## src/rtl/sdram_cmd_scheduler.sv

```systemverilog
// SDRAM command scheduler: arbitrates read/write/refresh and sequences
// ACTIVE, READ/WRITE-with-autoprecharge, PRECHARGE and AUTO-REFRESH strobes.
module sdram_cmd_scheduler #(
  parameter int unsigned REF_INTERVAL = 390,
  parameter int unsigned T_RCD        = 2,
  parameter int unsigned T_RP         = 2,
  parameter int unsigned T_RFC        = 7
) (
  input  logic       clk0,
  input  logic       reset_n,
  input  logic       rd_req,
  input  logic       wr_req,
  input  logic       page_mod,
  input  logic       page_stop,
  input  logic [3:0] bur_len,
  input  logic [1:0] cas_lat,
  output logic       do_active,
  output logic       do_reada,
  output logic       do_writea1,
  output logic       do_preacharge,
  output logic       do_refresh,
  output logic       rd_ack,
  output logic       wr_ack,
  output logic       busy,
  output logic       ref_pending
);

  localparam int unsigned CNT_W = (REF_INTERVAL > 1) ? $clog2(REF_INTERVAL) : 1;
  localparam int unsigned TMR_W = 4;
  localparam logic [CNT_W-1:0] CNT_LOAD = CNT_W'(REF_INTERVAL - 1);
  localparam logic [TMR_W-1:0] RCD_LOAD = (T_RCD > 1) ? TMR_W'(T_RCD - 2) : '0;
  localparam logic [TMR_W-1:0] RP_LOAD  = TMR_W'(T_RP - 1);
  localparam logic [TMR_W-1:0] RFC_LOAD = (T_RFC > 1) ? TMR_W'(T_RFC - 2) : '0;

  typedef enum logic [3:0] {
    S_IDLE, S_ACT, S_RCD, S_CMD, S_DATA, S_PRE, S_RP, S_REF, S_RFC
  } state_t;

  state_t             state, state_nx;
  logic [TMR_W-1:0]   timer, timer_nx;
  logic [CNT_W-1:0]   ref_cnt;
  logic               expire;
  logic               ref_nx;
  logic               rr_wr_next, rr_nx;
  logic               lat_wr, lat_wr_nx;
  logic               lat_page, lat_page_nx;
  logic [TMR_W-1:0]   lat_bl, lat_bl_nx;
  logic [1:0]         lat_cl, lat_cl_nx;
  logic [TMR_W-1:0]   bl_dec;
  logic               grant_wr;

  assign expire = (ref_cnt == '0);

  // Free-running refresh interval counter
  always_ff @(posedge clk0 or negedge reset_n) begin
    if (!reset_n) ref_cnt <= CNT_LOAD;
    else if (expire) ref_cnt <= CNT_LOAD;
    else ref_cnt <= ref_cnt - CNT_W'(1);
  end

  // Next-state, timer and latched-access logic
  always_comb begin
    state_nx    = state;
    timer_nx    = timer;
    rr_nx       = rr_wr_next;
    lat_wr_nx   = lat_wr;
    lat_page_nx = lat_page;
    lat_bl_nx   = lat_bl;
    lat_cl_nx   = lat_cl;
    ref_nx      = ref_pending | expire;
    grant_wr    = 1'b0;
    bl_dec      = 4'd1;
    case (bur_len)
      4'd1, 4'd2, 4'd4, 4'd8: bl_dec = bur_len;
      default:                bl_dec = 4'd1;
    endcase
    case (state)
      S_IDLE: begin
        if (ref_pending) begin
          state_nx = S_REF;
          ref_nx   = expire;
        end else if (rd_req || wr_req) begin
          grant_wr    = wr_req && (!rd_req || rr_wr_next);
          state_nx    = S_ACT;
          lat_wr_nx   = grant_wr;
          rr_nx       = !grant_wr;
          lat_page_nx = page_mod;
          lat_bl_nx   = bl_dec;
          lat_cl_nx   = (cas_lat == 2'd2) ? 2'd2 : 2'd3;
        end
      end
      S_ACT: begin
        if (T_RCD > 1) begin
          state_nx = S_RCD;
          timer_nx = RCD_LOAD;
        end else begin
          state_nx = S_CMD;
        end
      end
      S_RCD: begin
        if (timer == '0) state_nx = S_CMD;
        else timer_nx = timer - TMR_W'(1);
      end
      S_CMD: begin
        state_nx = S_DATA;
        timer_nx = lat_wr ? (lat_bl - TMR_W'(1))
                          : (lat_bl + TMR_W'(lat_cl) - TMR_W'(1));
      end
      S_DATA: begin
        if (lat_page) begin
          if (page_stop) state_nx = S_PRE;
        end else if (timer == '0) begin
          state_nx = S_RP;
          timer_nx = RP_LOAD;
        end else begin
          timer_nx = timer - TMR_W'(1);
        end
      end
      S_PRE: begin
        state_nx = S_RP;
        timer_nx = RP_LOAD;
      end
      S_RP: begin
        if (timer == '0) state_nx = S_IDLE;
        else timer_nx = timer - TMR_W'(1);
      end
      S_REF: begin
        if (T_RFC > 1) begin
          state_nx = S_RFC;
          timer_nx = RFC_LOAD;
        end else begin
          state_nx = S_IDLE;
        end
      end
      S_RFC: begin
        if (timer == '0) state_nx = S_IDLE;
        else timer_nx = timer - TMR_W'(1);
      end
      default: state_nx = S_IDLE;
    endcase
  end

  // State, latched access fields and registered strobes
  always_ff @(posedge clk0 or negedge reset_n) begin
    if (!reset_n) begin
      state         <= S_IDLE;
      timer         <= '0;
      rr_wr_next    <= 1'b1;
      lat_wr        <= 1'b0;
      lat_page      <= 1'b0;
      lat_bl        <= 4'd1;
      lat_cl        <= 2'd3;
      ref_pending   <= 1'b0;
      do_active     <= 1'b0;
      do_reada      <= 1'b0;
      do_writea1    <= 1'b0;
      do_preacharge <= 1'b0;
      do_refresh    <= 1'b0;
      rd_ack        <= 1'b0;
      wr_ack        <= 1'b0;
      busy          <= 1'b0;
    end else begin
      state         <= state_nx;
      timer         <= timer_nx;
      rr_wr_next    <= rr_nx;
      lat_wr        <= lat_wr_nx;
      lat_page      <= lat_page_nx;
      lat_bl        <= lat_bl_nx;
      lat_cl        <= lat_cl_nx;
      ref_pending   <= ref_nx;
      do_active     <= (state_nx == S_ACT);
      do_reada      <= (state_nx == S_CMD) && !lat_wr_nx;
      do_writea1    <= (state_nx == S_CMD) && lat_wr_nx;
      do_preacharge <= (state_nx == S_PRE);
      do_refresh    <= (state_nx == S_REF);
      rd_ack        <= (state_nx == S_ACT) && !lat_wr_nx;
      wr_ack        <= (state_nx == S_ACT) && lat_wr_nx;
      busy          <= (state_nx != S_IDLE);
    end
  end

endmodule

```

## config.mk

```make
export PLATFORM = ihp-sg13g2
export DESIGN_NAME = sdram_cmd_scheduler
export DESIGN_NICKNAME = d
export VERILOG_FILES = /design/src/rtl/sdram_cmd_scheduler.sv
export SDC_FILE = /design/constraint.sdc
export NUM_CORES = 1
export LEC_CHECK = 0
export BUFFER_PORTS_ARGS = -buffer_cell sg13g2_buf_2
export CAP_MARGIN = 20
export CORE_ASPECT_RATIO = 1.25
export CORE_MARGIN = 22
export CORE_UTILIZATION = 40
export DETAILED_ROUTE_END_ITERATION = 8
export PLACE_DENSITY = 0.67
export SLEW_MARGIN = 20
export SYNTH_ARGS = -nofsm -noshare
export SYNTH_HDL_FRONTEND = slang
export SYNTH_SLANG_ARGS = --single-unit
```

## constraint.sdc

```tcl
create_clock -name clk0 -period 1.3 [get_ports clk0]
set_clock_uncertainty 0.2 [all_clocks]
set_input_delay 0.13 -clock clk0 [delete_from_list [all_inputs] [get_ports clk0]]
set_output_delay 0.13 -clock clk0 [all_outputs]
set_load 0.01 [all_outputs]
```

## ihp-sg13g2_excerpts/config.mk

```make
# Excerpt of ihp-sg13g2/config.mk
# The design's config.mk overrides what is set with ?=.
export DONT_USE_CELLS += \
sg13g2_lgcp_1 \
sg13g2_sighold \
sg13g2_slgcp_1 \
sg13g2_dfrbp_2
export CORE_MARGIN ?= 17.5
export PLACE_DENSITY ?= 0.65
export MIN_ROUTING_LAYER    ?= Metal2
export MAX_ROUTING_LAYER    ?= Metal5
```

## ihp-sg13g2_excerpts/tech.lef

```lef
# Excerpt of ihp-sg13g2/lef/sg13g2_tech.lef
LAYER Metal1
  TYPE ROUTING ;
  DIRECTION HORIZONTAL ;
  PITCH 0.42 ;
  WIDTH 0.16 ;
END Metal1
LAYER Metal2
  TYPE ROUTING ;
  DIRECTION VERTICAL ;
  PITCH 0.48 ;
  WIDTH 0.20 ;
END Metal2
LAYER Metal3
  TYPE ROUTING ;
  DIRECTION HORIZONTAL ;
  PITCH 0.42 ;
  WIDTH 0.20 ;
END Metal3
LAYER Metal4
  TYPE ROUTING ;
  DIRECTION VERTICAL ;
  PITCH 0.48 ;
  WIDTH 0.20 ;
END Metal4
LAYER Metal5
  TYPE ROUTING ;
  DIRECTION HORIZONTAL ;
  PITCH 0.42 ;
  WIDTH 0.20 ;
END Metal5
# Excerpt of ihp-sg13g2/lef/sg13g2_stdcell.lef
SITE CoreSite
  CLASS CORE ;
  SIZE 0.48 BY 3.78 ;
END CoreSite
```

## ihp-sg13g2_excerpts/setRC.tcl

```tcl
# Excerpt of ihp-sg13g2/setRC.tcl
# Resistance in kohm and capacitance in pF, per um of wire. Final timing uses extracted values instead.
set_layer_rc -layer Metal2 -resistance 2.53519E-03 -capacitance 1.69121E-04
set_layer_rc -layer Metal3 -resistance 1.54329E-03 -capacitance 1.82832E-04
set_layer_rc -layer Metal4 -resistance 6.31424E-04 -capacitance 1.66454E-04
set_layer_rc -layer Metal5 -resistance 6.84051E-04 -capacitance 8.57431E-05
set_wire_rc -signal -resistance 2.07259E-03 -capacitance 1.73072E-04
set_wire_rc -clock -resistance 2.48603E-03 -capacitance 1.44812E-04
```

## ihp-sg13g2_excerpts/cells.lib

```liberty
/* Parts of the Liberty data used for synthesis and timing (excerpt, values as in the source). It
   holds, for a selection of cell families, the type with the most instances after synthesis of run
   1. It also covers part of the worst setup path after synthesis of run 1. Some of that path's arcs
   have their delay table, with only the index points near the path's slews and loads. Of an arc's
   conditions, only those that set its delay on the path are kept. Further tables are examples, with
   their first few index points only. Everything else is left out. */
/* ihp-sg13g2/lib/sg13g2_stdcell_typ_1p20V_25C.lib */
library (sg13g2_stdcell_typ_1p20V_25C) {
  delay_model : table_lookup;
  capacitive_load_unit (1,pf);
  leakage_power_unit : "1pW";
  time_unit : "1ns";
  voltage_unit : "1V";
  input_threshold_pct_fall : 50;
  input_threshold_pct_rise : 50;
  nom_temperature : 25;
  nom_voltage : 1.2;
  output_threshold_pct_fall : 50;
  output_threshold_pct_rise : 50;
  slew_lower_threshold_pct_fall : 20;
  slew_lower_threshold_pct_rise : 20;
  slew_upper_threshold_pct_fall : 80;
  slew_upper_threshold_pct_rise : 80;
  operating_conditions (sg13g2_stdcell_typ_1p20V_25C) {
    process : 1;
    temperature : 25;
    voltage : 1.2;
  }
  power_lut_template (POWER_7x7ds1) {
    variable_1 : input_transition_time;
    variable_2 : total_output_net_capacitance;
  }
  lu_table_template (TIMING_DELAY_7x7ds1) {
    variable_1 : input_net_transition;
    variable_2 : total_output_net_capacitance;
  }
  power_lut_template (passive_POWER_7x1ds1) {
    variable_1 : input_transition_time;
  }
  cell (sg13g2_a21o_1) {
    area : 12.7008;
    pin (X) {
      direction : "output";
      function : "((A1*A2)+B1)";
      timing () {
        related_pin : "B1";
        timing_sense : positive_unate;
        timing_type : combinational;
        when : "(A1 * !A2)";
        cell_rise (TIMING_DELAY_7x7ds1) {
          index_1 ("0.0186, 0.0966");
          index_2 ("0.001, 0.0234");
          values ( \
            "0.0528939, 0.119182", \
            "0.0869486, 0.154797" \
          );
        }
      }
    }
    pin (A1) {
      direction : "input";
      capacitance : 0.00271758;
    }
    pin (A2) {
      direction : "input";
      capacitance : 0.00280734;
    }
    pin (B1) {
      direction : "input";
      capacitance : 0.00263163;
    }
  }
  cell (sg13g2_buf_16) {
    area : 45.36;
    pin (X) {
      direction : "output";
      function : "A";
      timing () {
        related_pin : "A";
        timing_sense : positive_unate;
        timing_type : combinational;
        cell_fall (TIMING_DELAY_7x7ds1) {
          index_1 ("0.0186, 0.0966");
          index_2 ("0.001, 0.3744, 0.624");
          values ( \
            "0.0631229, 0.12956, 0.165312", \
            "0.100157, 0.167888, 0.203552" \
          );
        }
      }
    }
    pin (A) {
      direction : "input";
      capacitance : 0.0170499;
    }
  }
  cell (sg13g2_buf_4) {
    area : 14.5152;
    pin (X) {
      direction : "output";
      function : "A";
      timing () {
        related_pin : "A";
        timing_sense : positive_unate;
        timing_type : combinational;
        cell_fall (TIMING_DELAY_7x7ds1) {
          index_1 ("0.0186, 0.0966, 0.174");
          index_2 ("0.001, 0.0936");
          values ( \
            "0.0624446, 0.126646", \
            "0.0998451, 0.165055", \
            "0.124525, 0.191821" \
          );
        }
      }
    }
    pin (A) {
      direction : "input";
      capacitance : 0.00370215;
    }
  }
  cell (sg13g2_dfrbpq_1) {
    area : 48.9888;
    cell_leakage_power : 510.516;
    pin (Q) {
      direction : "output";
      function : "IQ";
      timing () {
        related_pin : "CLK";
        timing_sense : non_unate;
        timing_type : rising_edge;
        cell_fall (TIMING_DELAY_7x7ds1) {
          index_1 ("0.0186, 0.0966, 0.174");
          index_2 ("0.001, 0.0234");
          values ( \
            "0.154285, 0.209118", \
            "0.191894, 0.246853", \
            "0.217177, 0.272107" \
          );
        }
      }
    }
    pin (CLK) {
      direction : "input";
      capacitance : 0.00276968;
      internal_power () {
        rise_power (passive_POWER_7x1ds1) {
          index_1 ("0.0186, 0.0966, 0.174");
          values ( \
            "0.0110468, 0.0106605, 0.0106869" \
          );
        }
      }
    }
    pin (D) {
      direction : "input";
      capacitance : 0.00141962;
    }
    pin (RESET_B) {
      direction : "input";
      capacitance : 0.00508666;
    }
    ff (IQ,IQN) {
      clear : "RESET_B'";
      clocked_on : "CLK";
      next_state : "D";
    }
  }
  cell (sg13g2_nand2_2) {
    area : 10.8864;
    pin (Y) {
      direction : "output";
      function : "!(A*B)";
      timing () {
        related_pin : "B";
        timing_sense : negative_unate;
        timing_type : combinational;
        cell_fall (TIMING_DELAY_7x7ds1) {
          index_1 ("0.0186, 0.0966, 0.174");
          index_2 ("0.001, 0.0468");
          values ( \
            "0.0335398, 0.133185", \
            "0.0573555, 0.170153", \
            "0.0707263, 0.201703" \
          );
        }
      }
    }
    pin (A) {
      direction : "input";
      capacitance : 0.00559162;
    }
    pin (B) {
      direction : "input";
      capacitance : 0.00571313;
    }
  }
  cell (sg13g2_nand2b_1) {
    area : 9.072;
    cell_leakage_power : 128.618;
    pin (Y) {
      direction : "output";
      function : "!(!A_N*B)";
    }
    pin (A_N) {
      direction : "input";
      capacitance : 0.00224218;
    }
    pin (B) {
      direction : "input";
      capacitance : 0.00302537;
    }
  }
  cell (sg13g2_nor2_1) {
    area : 7.2576;
    cell_leakage_power : 82.9235;
    pin (Y) {
      direction : "output";
      function : "!(A+B)";
    }
    pin (A) {
      direction : "input";
      capacitance : 0.00304068;
    }
    pin (B) {
      direction : "input";
      capacitance : 0.00291906;
    }
  }
  cell (sg13g2_nor4_2) {
    area : 21.7728;
    pin (Y) {
      direction : "output";
      function : "!(A+B+C+D)";
      timing () {
        related_pin : "B";
        timing_sense : negative_unate;
        timing_type : combinational;
        cell_rise (TIMING_DELAY_7x7ds1) {
          index_1 ("0.0186, 0.0966, 0.174");
          index_2 ("0.001, 0.0468");
          values ( \
            "0.106402, 0.381209", \
            "0.131772, 0.407908", \
            "0.148284, 0.429142" \
          );
        }
      }
      timing () {
        related_pin : "C";
        timing_sense : negative_unate;
        timing_type : combinational;
        cell_rise (TIMING_DELAY_7x7ds1) {
          index_1 ("0.0186, 0.0966, 0.174");
          index_2 ("0.001, 0.0468, 0.078");
          values ( \
            "0.0914896, 0.366506, 0.550948", \
            "0.115165, 0.392629, 0.577629", \
            "0.13108, 0.416917, 0.602156" \
          );
        }
      }
    }
    pin (A) {
      direction : "input";
      capacitance : 0.00575888;
    }
    pin (B) {
      direction : "input";
      capacitance : 0.00571716;
    }
    pin (C) {
      direction : "input";
      capacitance : 0.00567206;
    }
    pin (D) {
      direction : "input";
      capacitance : 0.00553397;
    }
  }
  cell (sg13g2_o21ai_1) {
    area : 9.072;
    cell_leakage_power : 126.64;
    pin (Y) {
      direction : "output";
      function : "!((A1+A2)*B1)";
      internal_power () {
        related_pin : "B1";
        rise_power (POWER_7x7ds1) {
          index_1 ("0.0186, 0.0966");
          index_2 ("0.001, 0.0234, 0.039");
          values ( \
            "0.00172614, 0.00224959, 0.00224182", \
            "0.00156982, 0.00200902, 0.00204874" \
          );
        }
      }
    }
    pin (A1) {
      direction : "input";
      capacitance : 0.00337155;
    }
    pin (A2) {
      direction : "input";
      capacitance : 0.0033406;
    }
    pin (B1) {
      direction : "input";
      capacitance : 0.00320963;
    }
  }
}
```

The excerpt's cells in the synthesized netlist of run 1

Instances and area:

| library cell     | count | total area (um^2) |
|---|---|---|
| dfrbpq_1         | 34    | 1665.6 |
| o21ai_1          | 17    | 154.2 |
| nor2_1           | 17    | 123.4 |
| nand2b_1         | 13    | 117.9 |
| a21o_1           | 4     | 50.8 |
| nor4_2           | 3     | 65.3 |
| buf_16           | 1     | 45.4 |
| buf_4            | 1     | 14.5 |
| nand2_2          | 1     | 10.9 |
| other types (24) | 87    | 910.8 |
| total            | 178   | 3158.8 |

Worst setup path after synthesis of run 1, arc by arc

Ideal clock, no wire load.

Path type: reg-to-reg
Clock arrival at the launching flip-flop: 0.0000 ns

Arc by arc:

| library cell | arc    | edges      | input transition (ns) | load (pF) | cell delay (ns) |
|---|---|---|---|---|---|
| dfrbpq_1     | CLK->Q | rise->fall | 0.0000                | 0.0168    | 0.1839 |
| buf_16       | A->X   | fall->fall | 0.0597                | 0.0308    | 0.0880 |
| nor4_2       | B->Y   | fall->rise | 0.0231                | 0.0109    | 0.1672 |
| nor2b_2      | B_N->Y | rise->rise | 0.1526                | 0.0147    | 0.1756 |
| nand2_2      | B->Y   | rise->fall | 0.0897                | 0.0089    | 0.0746 |
| buf_4        | A->X   | fall->fall | 0.0456                | 0.0337    | 0.0982 |
| nor4_2       | C->Y   | fall->rise | 0.0409                | 0.0027    | 0.1085 |
| a21o_1       | B1->X  | rise->rise | 0.0875                | 0.0014    | 0.0842 |

Arrival time: 0.9801 ns
Required time: 0.9833 ns
Slack: 0.0032 ns

==> impl_metrics.json, run 1 <==
{
  "status": "complete, no violations",
  "yosysUniqueCellTypes": 33,
  "ys.flop_type": "dfrbpq_1",
  "fp-row-count": 26,
  "vdd_drop_max_mv": 6.40,
  "cts_made_buffers": 9,
  "drive_gt1_share_pct": 19.4,
  "hold_ws_ps": 71.7,
  "path_clk_slew_ps": 40,
  "setup_viol": 0,
  "rsz0062_at_grt": "true",
  "overflow": 0,
  "die_h_um": 143,
  "wl_metal4_um": 154,
  "start_util_pct": 40.6,
  "hold_path_class": "flop to flop",
  "taps": 0,
  "avgViaCountPerCell": 5.61,
  "wire_per_inst_um": 20.7,
  "cts_tree": "done",
  "yosysWarnings": 1,
  "n_fill_cell": 457,
  "finalPower_mw": 3.64,
  "numClockSinks": 34,
  "final_area_um2": 3890,
  "htree_levels": 3,
  "syn_inst": 178,
  "seq_area_frac_synth_pct": 52.7,
  "dieWidth_um": 123,
  "critPathMaxFanout": 7,
  "route.metal3.wl_um": 2090,
  "avgSynthCellArea_um2": 17.7,
  "grt_first_pass_wirelength_um": 8390,
  "cap_violations": 0,
  "dieArea_um2": 17700,
  "fin_crit_ps": 1270,
  "grt_max_degree": 9,
  "vias": 1414,
  "io_pins": 21,
  "max_freq_ghz": 0.787,
  "drtAntennaViolNets": 0,
  "fin_tns_setup_ps": 0,
  "syn_area_um2": 3160,
  "finalCritPeriodShare_pct": 97.7,
  "crit_path_end_kind": "flop",
  "crit_type": "flop to flop",
  "max_slew.worst_pin.slew_ps": 233,
  "grt_pass1_vias": 1461,
  "core_um2": 7780,
  "start_kind": "flop",
  "grt_util_all_layers_pct": 4.26,
  "place_congestion": 0.494,
  "nets": 260,
  "hpwl_um": 3790,
  "cp.required_ps": 1200,
  "finalWirelength_um": 5220,
  "drv_fanout": 0,
  "area_delta_synth_final_pct": 23.1,
  "p_leak_nw": 263,
  "n_antenna_cell": 0,
  "drc": 0,
  "slew_violations": 0,
  "place_area_um2": 3430,
  "hold_viol": 0,
  "syn_nets": 190,
  "worstPathArrival_ps": 1170,
  "antenna_found_initial": 0,
  "clockBufferDepth": 2,
  "p_per_area_nw_per_um2": 936,
  "postSynthRegisterBits": 34,
  "firstDrtPassIters": 4,
  "metal2_length_um": 2970,
  "fin_util_pct": 50.0,
  "numPortBuffers": 20,
  "cts.root.buffer_cell": "buf_4",
  "relSlewSlack_pct": 90.7,
  "clock_latency_ps": 220,
  "drt-initial-drc-count": 79
}
==> metrics by stage <==
| step | instances | setup slack (ps) |
|---|---|---|
| after global routing | 252 | -23.7 |
| after floorplan | 178 | 3.21 |
| final | 252 | 30.0 |
| after CTS | 248 | 5.27 |
| after detailed placement | 220 | 15.5 |
| after global placement | 220 | 11.7 |
==> flip-flops by register name, summed over array words and instances, names as in the netlist <==
signal         flops
wr_ack             1
rr_wr_next         1
state              4
ref_pending        1
do_reada           1
lat_page           1
do_refresh         1
do_preacharge      1
ref_cnt            9
lat_cl             1
rd_ack             1
timer              4
lat_wr             1
lat_bl             4
do_writea1         1
busy               1
do_active          1
==> logic make-up (layout without fill, tap and decap cells) <==
group,Yosys count,in the layout,share of synthesized area (%)
DFF,34,34,52.7
xor gates and xnor gates,10,10,4.60
muxes,2,2,1.15
buffers and inverters,15,89,5.63
AOI/OAI and AO/OA,33,33,10.2
and+or+nand+nor,84,84,25.7
==> cells in the mapped netlist (all sizes together) (3+ instances only) <==
cell | n | area, µm²
a21o | 4 | 50.8
a21oi | 9 | 81.6
and2 | 5 | 45.4
buf | 8 | 140
dfrbpq | 34 | 1670
inv | 7 | 38.1
nand2 | 10 | 76.2
nand2b | 13 | 118
nand3 | 3 | 27.2
nand3b | 4 | 50.8
nor2 | 17 | 123
nor2b | 5 | 49.0
nor3 | 8 | 72.6
nor4 | 7 | 109
o21ai | 17 | 154
or2 | 4 | 36.3
xnor2 | 3 | 43.5
xor2 | 7 | 102
==> final timing paths <==
kind | from | endpoint | slack (ps) | cells after the start
max | state[1] | lat_page | 30 | 5
min | ref_cnt[0] | ref_cnt[0] | 70 | 1
max reg2reg | state[1] | lat_page | 30 | 5
min reg2reg | ref_cnt[0] | ref_cnt[0] | 70 | 1
max in group asynchronous | reset_n | lat_bl[3] | 300 | 3
min in group asynchronous | reset_n | state[2] | 300 | 2
==> worst max-delay path: stages (launching register included) <==
cell and delay [ps]:
dfrbpq_2 210, nor4_2 160, nor2b_2 180, nand2_2 150, buf_4 130, mux2_1 130
==> layer usage <==
metal	share of wire [%]	vias up	global-route usage, %
Metal5	0	-	0
Metal4	3.0	0	0
Metal3	40	31	6.25
Metal2	57	598	11.6
Metal1	-	785	-
==> cells in the final DEF (no fill, tap or decap), types with 5 or more instances in the layout <==
| cell | n |
|---|---|
| buf_2 | 23 |
| nor2_1 | 17 |
| a21oi_1 | 8 |
| inv_1 | 13 |
| nor4_2 | 6 |
| nand2_1 | 9 |
| xor2_1 | 7 |
| buf_4 | 11 |
| dfrbpq_1 | 29 |
| dfrbpq_2 | 5 |
| dlygate4sd3_1 | 12 |
| nand2b_1 | 13 |
| buf_1 | 29 |
| and2_1 | 5 |
| o21ai_1 | 17 |
| nor3_1 | 8 |
==> power breakdown <==
part	total [mW]	switching, mW	internal (mW)
Combinational	1.20	0.616	0.584
Clock	0.516	0.248	0.267
Sequential	1.92	0.128	1.79
==> repair_timing <==
item | 4_1_cts | 5_1_grt
hold buffers | 13 | 0
pin swaps | 1 | 9
resized for setup | 0 | 15
setup buffers | 0 | 5
endpoints found under the setup margin | 1 | 11
hold endpoints to repair | 11 | 0
==> layout make-up <==
cell class,instances,area [µm²],share of cell area [%]
flip-flops and latches,34,1670,43.1
clock buffers,9,131,3.36
clock inverters,6,32.7,0.840
repair buffers,67,659,16.9
multi-input cells,129,1350,34.8
inverters,7,38.1,0.980
(Power assumes the default switching activity.)
==> run 2: changes to the inputs <==
--- a/config.mk
+++ b/config.mk
@@ -11,7 +11,8 @@
 export CORE_MARGIN = 22
 export CORE_UTILIZATION = 40
 export DETAILED_ROUTE_END_ITERATION = 8
-export PLACE_DENSITY = 0.67
+export PLACE_DENSITY_LB_ADDON = 0.25
+export SETUP_SLACK_MARGIN = 0.4
 export SLEW_MARGIN = 20
 export SYNTH_ARGS = -nofsm -noshare
 export SYNTH_HDL_FRONTEND = slang
==> constraint.sdc (replaced) <==
create_clock -name clk0 -period 1.3 [get_ports clk0]
set_clock_uncertainty 0.2 [all_clocks]
set_input_delay 0.13 -clock clk0 [delete_from_list [all_inputs] [get_ports clk0]]
set_output_delay 0.13 -clock clk0 [all_outputs]
set_load 0.1 [all_outputs]
==> run 2 against run 1 <==
Effect of this change: the run now ends with negative hold slack unresolved; design area up 8.5%; global-route usage grew 0.74 points; critical path type unchanged; highest routed layer unchanged; maximum frequency grew 0.82%; die area unchanged; combinational power increased by 40%.
==> impl_metrics.json, run 2 (same netlist as run 1, synthesis figures left out) <==
{
  "status": "finished, violations left",
  "violations": "negative hold slack",
  "area_delta_synth_final_pct": 33.5,
  "overflow": 0,
  "htree_levels": 3,
  "holdBufCountCts": 8,
  "vias": 1553,
  "drive_gt1_share_pct": 31.7,
  "hold_viol": 5,
  "final_common_cell": "buf_1",
  "r2r-start": "timer[1]",
  "ff2ff_path_depth": 5,
  "finalCritPeriodShare_pct": 96.9,
  "hold_path_depth": 3,
  "crit_type": "flop to flop",
  "wl_metal4_um": 208,
  "drc": 0,
  "avgViaCountPerCell": 5.86,
  "start_util_pct": 40.6,
  "start_kind": "flop",
  "clock_latency_ps": 230,
  "cap_violations": 0,
  "n_fill_cell": 450,
  "cp.required_ps": 1210,
  "grt_max_degree": 9,
  "hold_ws_ps": -98.6,
  "numClockSinks": 34,
  "largest_reg_flops": 9,
  "path_clk_slew_ps": 40,
  "fin_ws_ps": 40.4,
  "cts.root.buffer_cell": "buf_4",
  "dieArea_um2": 17700,
  "r2r_setup_slack_ps": 40,
  "p_per_area_nw_per_um2": 988,
  "final_area_um2": 4220,
  "dp_slack_ps": -9.13,
  "hold_path_class": "input pin to flop",
  "numPortBuffers": 20,
  "fp-row-count": 26,
  "io_pins": 21,
  "n_antenna_cell": 0,
  "worstPathArrival_ps": 1170,
  "wire_per_inst_um": 23.4,
  "antenna_found_initial": 0,
  "place_area_um2": 3430,
  "fin_crit_ps": 1260,
  "die_h_um": 143,
  "drv_fanout": 0,
  "place_congestion": 0.500,
  "core_um2": 7780,
  "max_slew.worst_pin.slew_ps": 221,
  "finalWirelength_um": 6210,
  "final_cell_mix": "buf_1 (39), buf_2 (21), dfrbpq_1 (19)",
  "taps": 0,
  "min_from": "page_stop",
  "metal2_length_um": 3690,
  "r2r_end": "timer[0]",
  "route.metal3.wl_um": 2310,
  "nets": 273,
  "setup_viol": 0,
  "cts_tree": "done",
  "drt-initial-drc-count": 108,
  "relSlewSlack_pct": 91.2,
  "drtAntennaViolNets": 0,
  "grt_first_pass_wirelength_um": 9570,
  "firstDrtPassIters": 4,
  "largest_register": "ref_cnt",
  "cts_made_buffers": 9,
  "finalPower_mw": 4.17,
  "dieWidth_um": 123,
  "critPathMaxFanout": 5,
  "slew_violations": 0,
  "p_leak_nw": 249,
  "clockBufferDepth": 2,
  "rsz0062_at_grt": "true",
  "dr.max_layer_used": "Metal4",
  "max_freq_ghz": 0.794,
  "min_to": "do_preacharge",
  "grt_util_all_layers_pct": 5.00,
  "crit_path_end_kind": "flop",
  "hpwl_um": 4230,
  "vdd_drop_max_mv": 9.05,
  "grt_pass1_vias": 1515
}
run 2: cell types whose count changed in the layout (fill, tap and decap cells not counted), moves of 10 or more:
cell / change
buf_1: +10
buf_8: +12
dfrbpq_2: +10
dfrbpq_1: -10
run 2: cell type report:
class / count / area [µm²] / share of cell area, %
clock buffer: 9 / 131 / 3.10
clock inverter: 6 / 32.7 / 0.774
inverter: 7 / 39.9 / 0.946
multi-input combinational: 129 / 1440 / 34.0
sequential: 34 / 1690 / 40.1
timing repair buffer: 80 / 887 / 21.0
run 2: routing by layer:
layer	track usage (%)	up-vias
Metal5	0	-
Metal4	0.0555	0
Metal3	6.63	47
Metal2	14.5	698
Metal1	-	808
run 2: worst max path at each step:
stage / startpoint / slack, ps / cells after the start / end
finish: timer[1] / 40 / 5 / timer[0]
global route: state[0] / -40 / 5 / lat_bl[1]
global placement: state[1] / 40 / 6 / busy
CTS: timer[3] / 50 / 5 / timer[0]
detailed placement: state[1] / -9 / 6 / busy
floorplan: state[0] / 30 / 7 / lat_bl[1]
run 2: critical path, cell delays in order (launching register included):
cell and delay [ps]:
dfrbpq_2 210, or4_1 250, nand4_1 80, and3_2 170, mux2_1 180, a21oi_2 50
run 2: report_power, final:
group	internal, mW	switching (mW)
Clock	0.267	0.260
Combinational	0.800	0.878
Sequential	1.80	0.160
Total	2.87	1.30
run 2: per-stage QoR:
step	utilization [%]	setup TNS, ps	hold WS [ps]	instances
finish	54.2	0	-98.6	265
floorplan	-	0	18.1	178
global route	54.2	-165	-115	265
detailed placement	44.0	-9.13	66.2	215
global placement	44.0	0	59.3	215
CTS	52.2	0	-103	253
run 2: repair_timing:
item                       CTS  global route
resized for setup           40            20
setup buffers               15            12
setup endpoints to repair   41            38
hold endpoints to repair    13             6
pin swaps                   17            13
==> run 3: changes to the inputs <==
--- a/config.mk
+++ b/config.mk
@@ -9,9 +9,10 @@
 export CAP_MARGIN = 20
 export CORE_ASPECT_RATIO = 1.25
 export CORE_MARGIN = 22
-export CORE_UTILIZATION = 40
+export CORE_UTILIZATION = 52
 export DETAILED_ROUTE_END_ITERATION = 8
 export PLACE_DENSITY_LB_ADDON = 0.25
+export RECOVER_POWER = 100
 export SETUP_SLACK_MARGIN = 0.4
 export SLEW_MARGIN = 20
 export SYNTH_ARGS = -nofsm -noshare
==> run 3 against run 2 <==
Effect of this change: the run still ends with negative hold slack unresolved; register-to-register slack is essentially flat; design area shrank 2.3%; critical path depth grew 2; non-clock buffer count grew 1.
==> impl_metrics.json, run 3 (same netlist as run 1, synthesis figures left out) <==
{
  "cap_violations": 0,
  "finalPower_mw": 4.02,
  "antenna_found_initial": 0,
  "drc": 0,
  "drv_fanout": 0,
  "grt_max_degree": 9,
  "dieWidth_um": 114,
  "violations": "negative hold slack",
  "p_leak_nw": 133,
  "hold_viol": 8,
  "min_to": "wr_ack",
  "p_per_area_nw_per_um2": 976,
  "cp.required_ps": 1200,
  "core_um2": 5790,
  "vdd_drop_max_mv": 11.5,
  "r2r_end": "busy",
  "holdBufCountCts": 7,
  "io_pins": 21,
  "wl_metal4_um": 236,
  "fin_crit_ps": 1270,
  "largest_reg_flops": 9,
  "cp_slowest_cell": "or4_1",
  "path_cells": "or4_1 > nand4_1 > buf_1 > buf_1 > o21ai_1 > nor3_2 > nand2_1",
  "largest_register": "ref_cnt",
  "nets": 274,
  "start_util_pct": 54.6,
  "max_freq_ghz": 0.788,
  "cts.root.buffer_cell": "buf_4",
  "die_h_um": 131,
  "grt_pass1_vias": 1521,
  "crit_top_cell": "buf_1",
  "drive_gt1_share_pct": 27.1,
  "final_common_cell": "buf_1",
  "route.metal3.wl_um": 2280,
  "crit_path_end_kind": "flop",
  "hold_path_class": "input pin to flop",
  "taps": 0,
  "numPortBuffers": 20,
  "clockBufferDepth": 2,
  "overflow": 0,
  "dieArea_um2": 14900,
  "r2r_setup_slack_ps": 30,
  "finalWirelength_um": 6040,
  "worstPathArrival_ps": 1170,
  "htree_levels": 3,
  "metal2_length_um": 3520,
  "startpoint": "timer[0]",
  "area_delta_synth_final_pct": 30.4,
  "numClockSinks": 34,
  "clock_latency_ps": 220,
  "min_from": "wr_req",
  "cts_made_buffers": 9,
  "drt-initial-drc-count": 90,
  "setup_viol": 0,
  "max_slew.worst_pin.slew_ps": 430,
  "grt_first_pass_wirelength_um": 9260,
  "wire_per_inst_um": 22.7,
  "ff2ff_path_depth": 7,
  "status": "finished, violations left",
  "cts_tree": "done",
  "r2r-start": "timer[0]",
  "hpwl_um": 4010,
  "critPathMaxFanout": 4,
  "crit_type": "flop to flop",
  "final_cell_mix": "buf_1 (50), dfrbpq_1 (25), buf_2 (18)",
  "drtAntennaViolNets": 0,
  "firstDrtPassIters": 4,
  "slowest_delay_ps": 250,
  "relSlewSlack_pct": 82.9,
  "hold_path_depth": 3,
  "vias": 1559,
  "path_clk_slew_ps": 40,
  "fin_util_pct": 71.2,
  "fp-row-count": 22,
  "hold_ws_ps": -105,
  "place_congestion": 0.507,
  "n_antenna_cell": 0,
  "start_kind": "flop",
  "avgViaCountPerCell": 5.86,
  "finalCritPeriodShare_pct": 97.7,
  "rsz0062_at_grt": "true",
  "slew_violations": 0,
  "grt_util_all_layers_pct": 5.64
}
run 3: cell count changes in the layout (fill, tap and decap cells not counted), moves of 2 or more:
cell      before  now
dfrbpq_1      19   25
nor2_2         4    6
buf_2         21   18
buf_1         39   50
nor2_1        13   11
buf_8         12    4
dfrbpq_2      15    9
run 3: critical path: cells and delay by family, from the launching register on:
kind	cells	cell delay (ps)
compound gates	1	80
buf+inv	2	190
flops	1	190
simple gates	4	480
run 3: metal layers:
| metal | vias up | share of wire [%] | global-route usage, % |
|---|---|---|---|
| Metal4 | 0 | 3.9 | 0 |
| Metal1 | 818 | - | - |
| Metal5 | - | 0 | 0 |
| Metal3 | 45 | 38 | 7.84 |
| Metal2 | 696 | 58 | 15.6 |
run 3: how the worst max path moves through the flow:
| stage | end | slack [ps] | depth (start not counted) |
|---|---|---|---|
| after floorplan | lat_bl[1] | 30 | 7 |
| after global placement | timer[2] | 50 | 7 |
| after detailed placement | timer[2] | 30 | 7 |
| after CTS | lat_page | 70 | 5 |
| after global routing | busy | -50 | 7 |
| final | busy | 30 | 7 |
run 3: metrics by stage:
stage	setup slack (ps)	area, µm²	std cells	TNS [ps]
floorplan	30.7	3210	178	0
global placement	46.1	3410	213	0
detailed placement	25.9	3410	213	0
CTS	73.2	4020	255	0
global route	-49.2	4120	266	-112
finish	30.3	4120	266	0
run 3: layout make-up:
class                      count  area (µm²)
clock buffer                   9         131
fill                         263        1670
clock inverter                 6        32.7
inverter                       7        41.7
timing repair buffer          81         795
sequential                    34        1680
multi-input combinational    129        1440
run 3: power by group:
part           internal (mW)  switching (mW)  total, mW
Clock                  0.267           0.258      0.525
Sequential              1.80           0.138       1.94
Combinational          0.690           0.869       1.56
run 3: repair_timing:
action / in CTS / in global routing
gates cloned: 0 / 0
endpoints found under the hold margin: 11 / 8
resized for setup: 38 / 25
setup buffers: 20 / 11
pin swaps: 16 / 17
setup endpoints to repair: 41 / 39
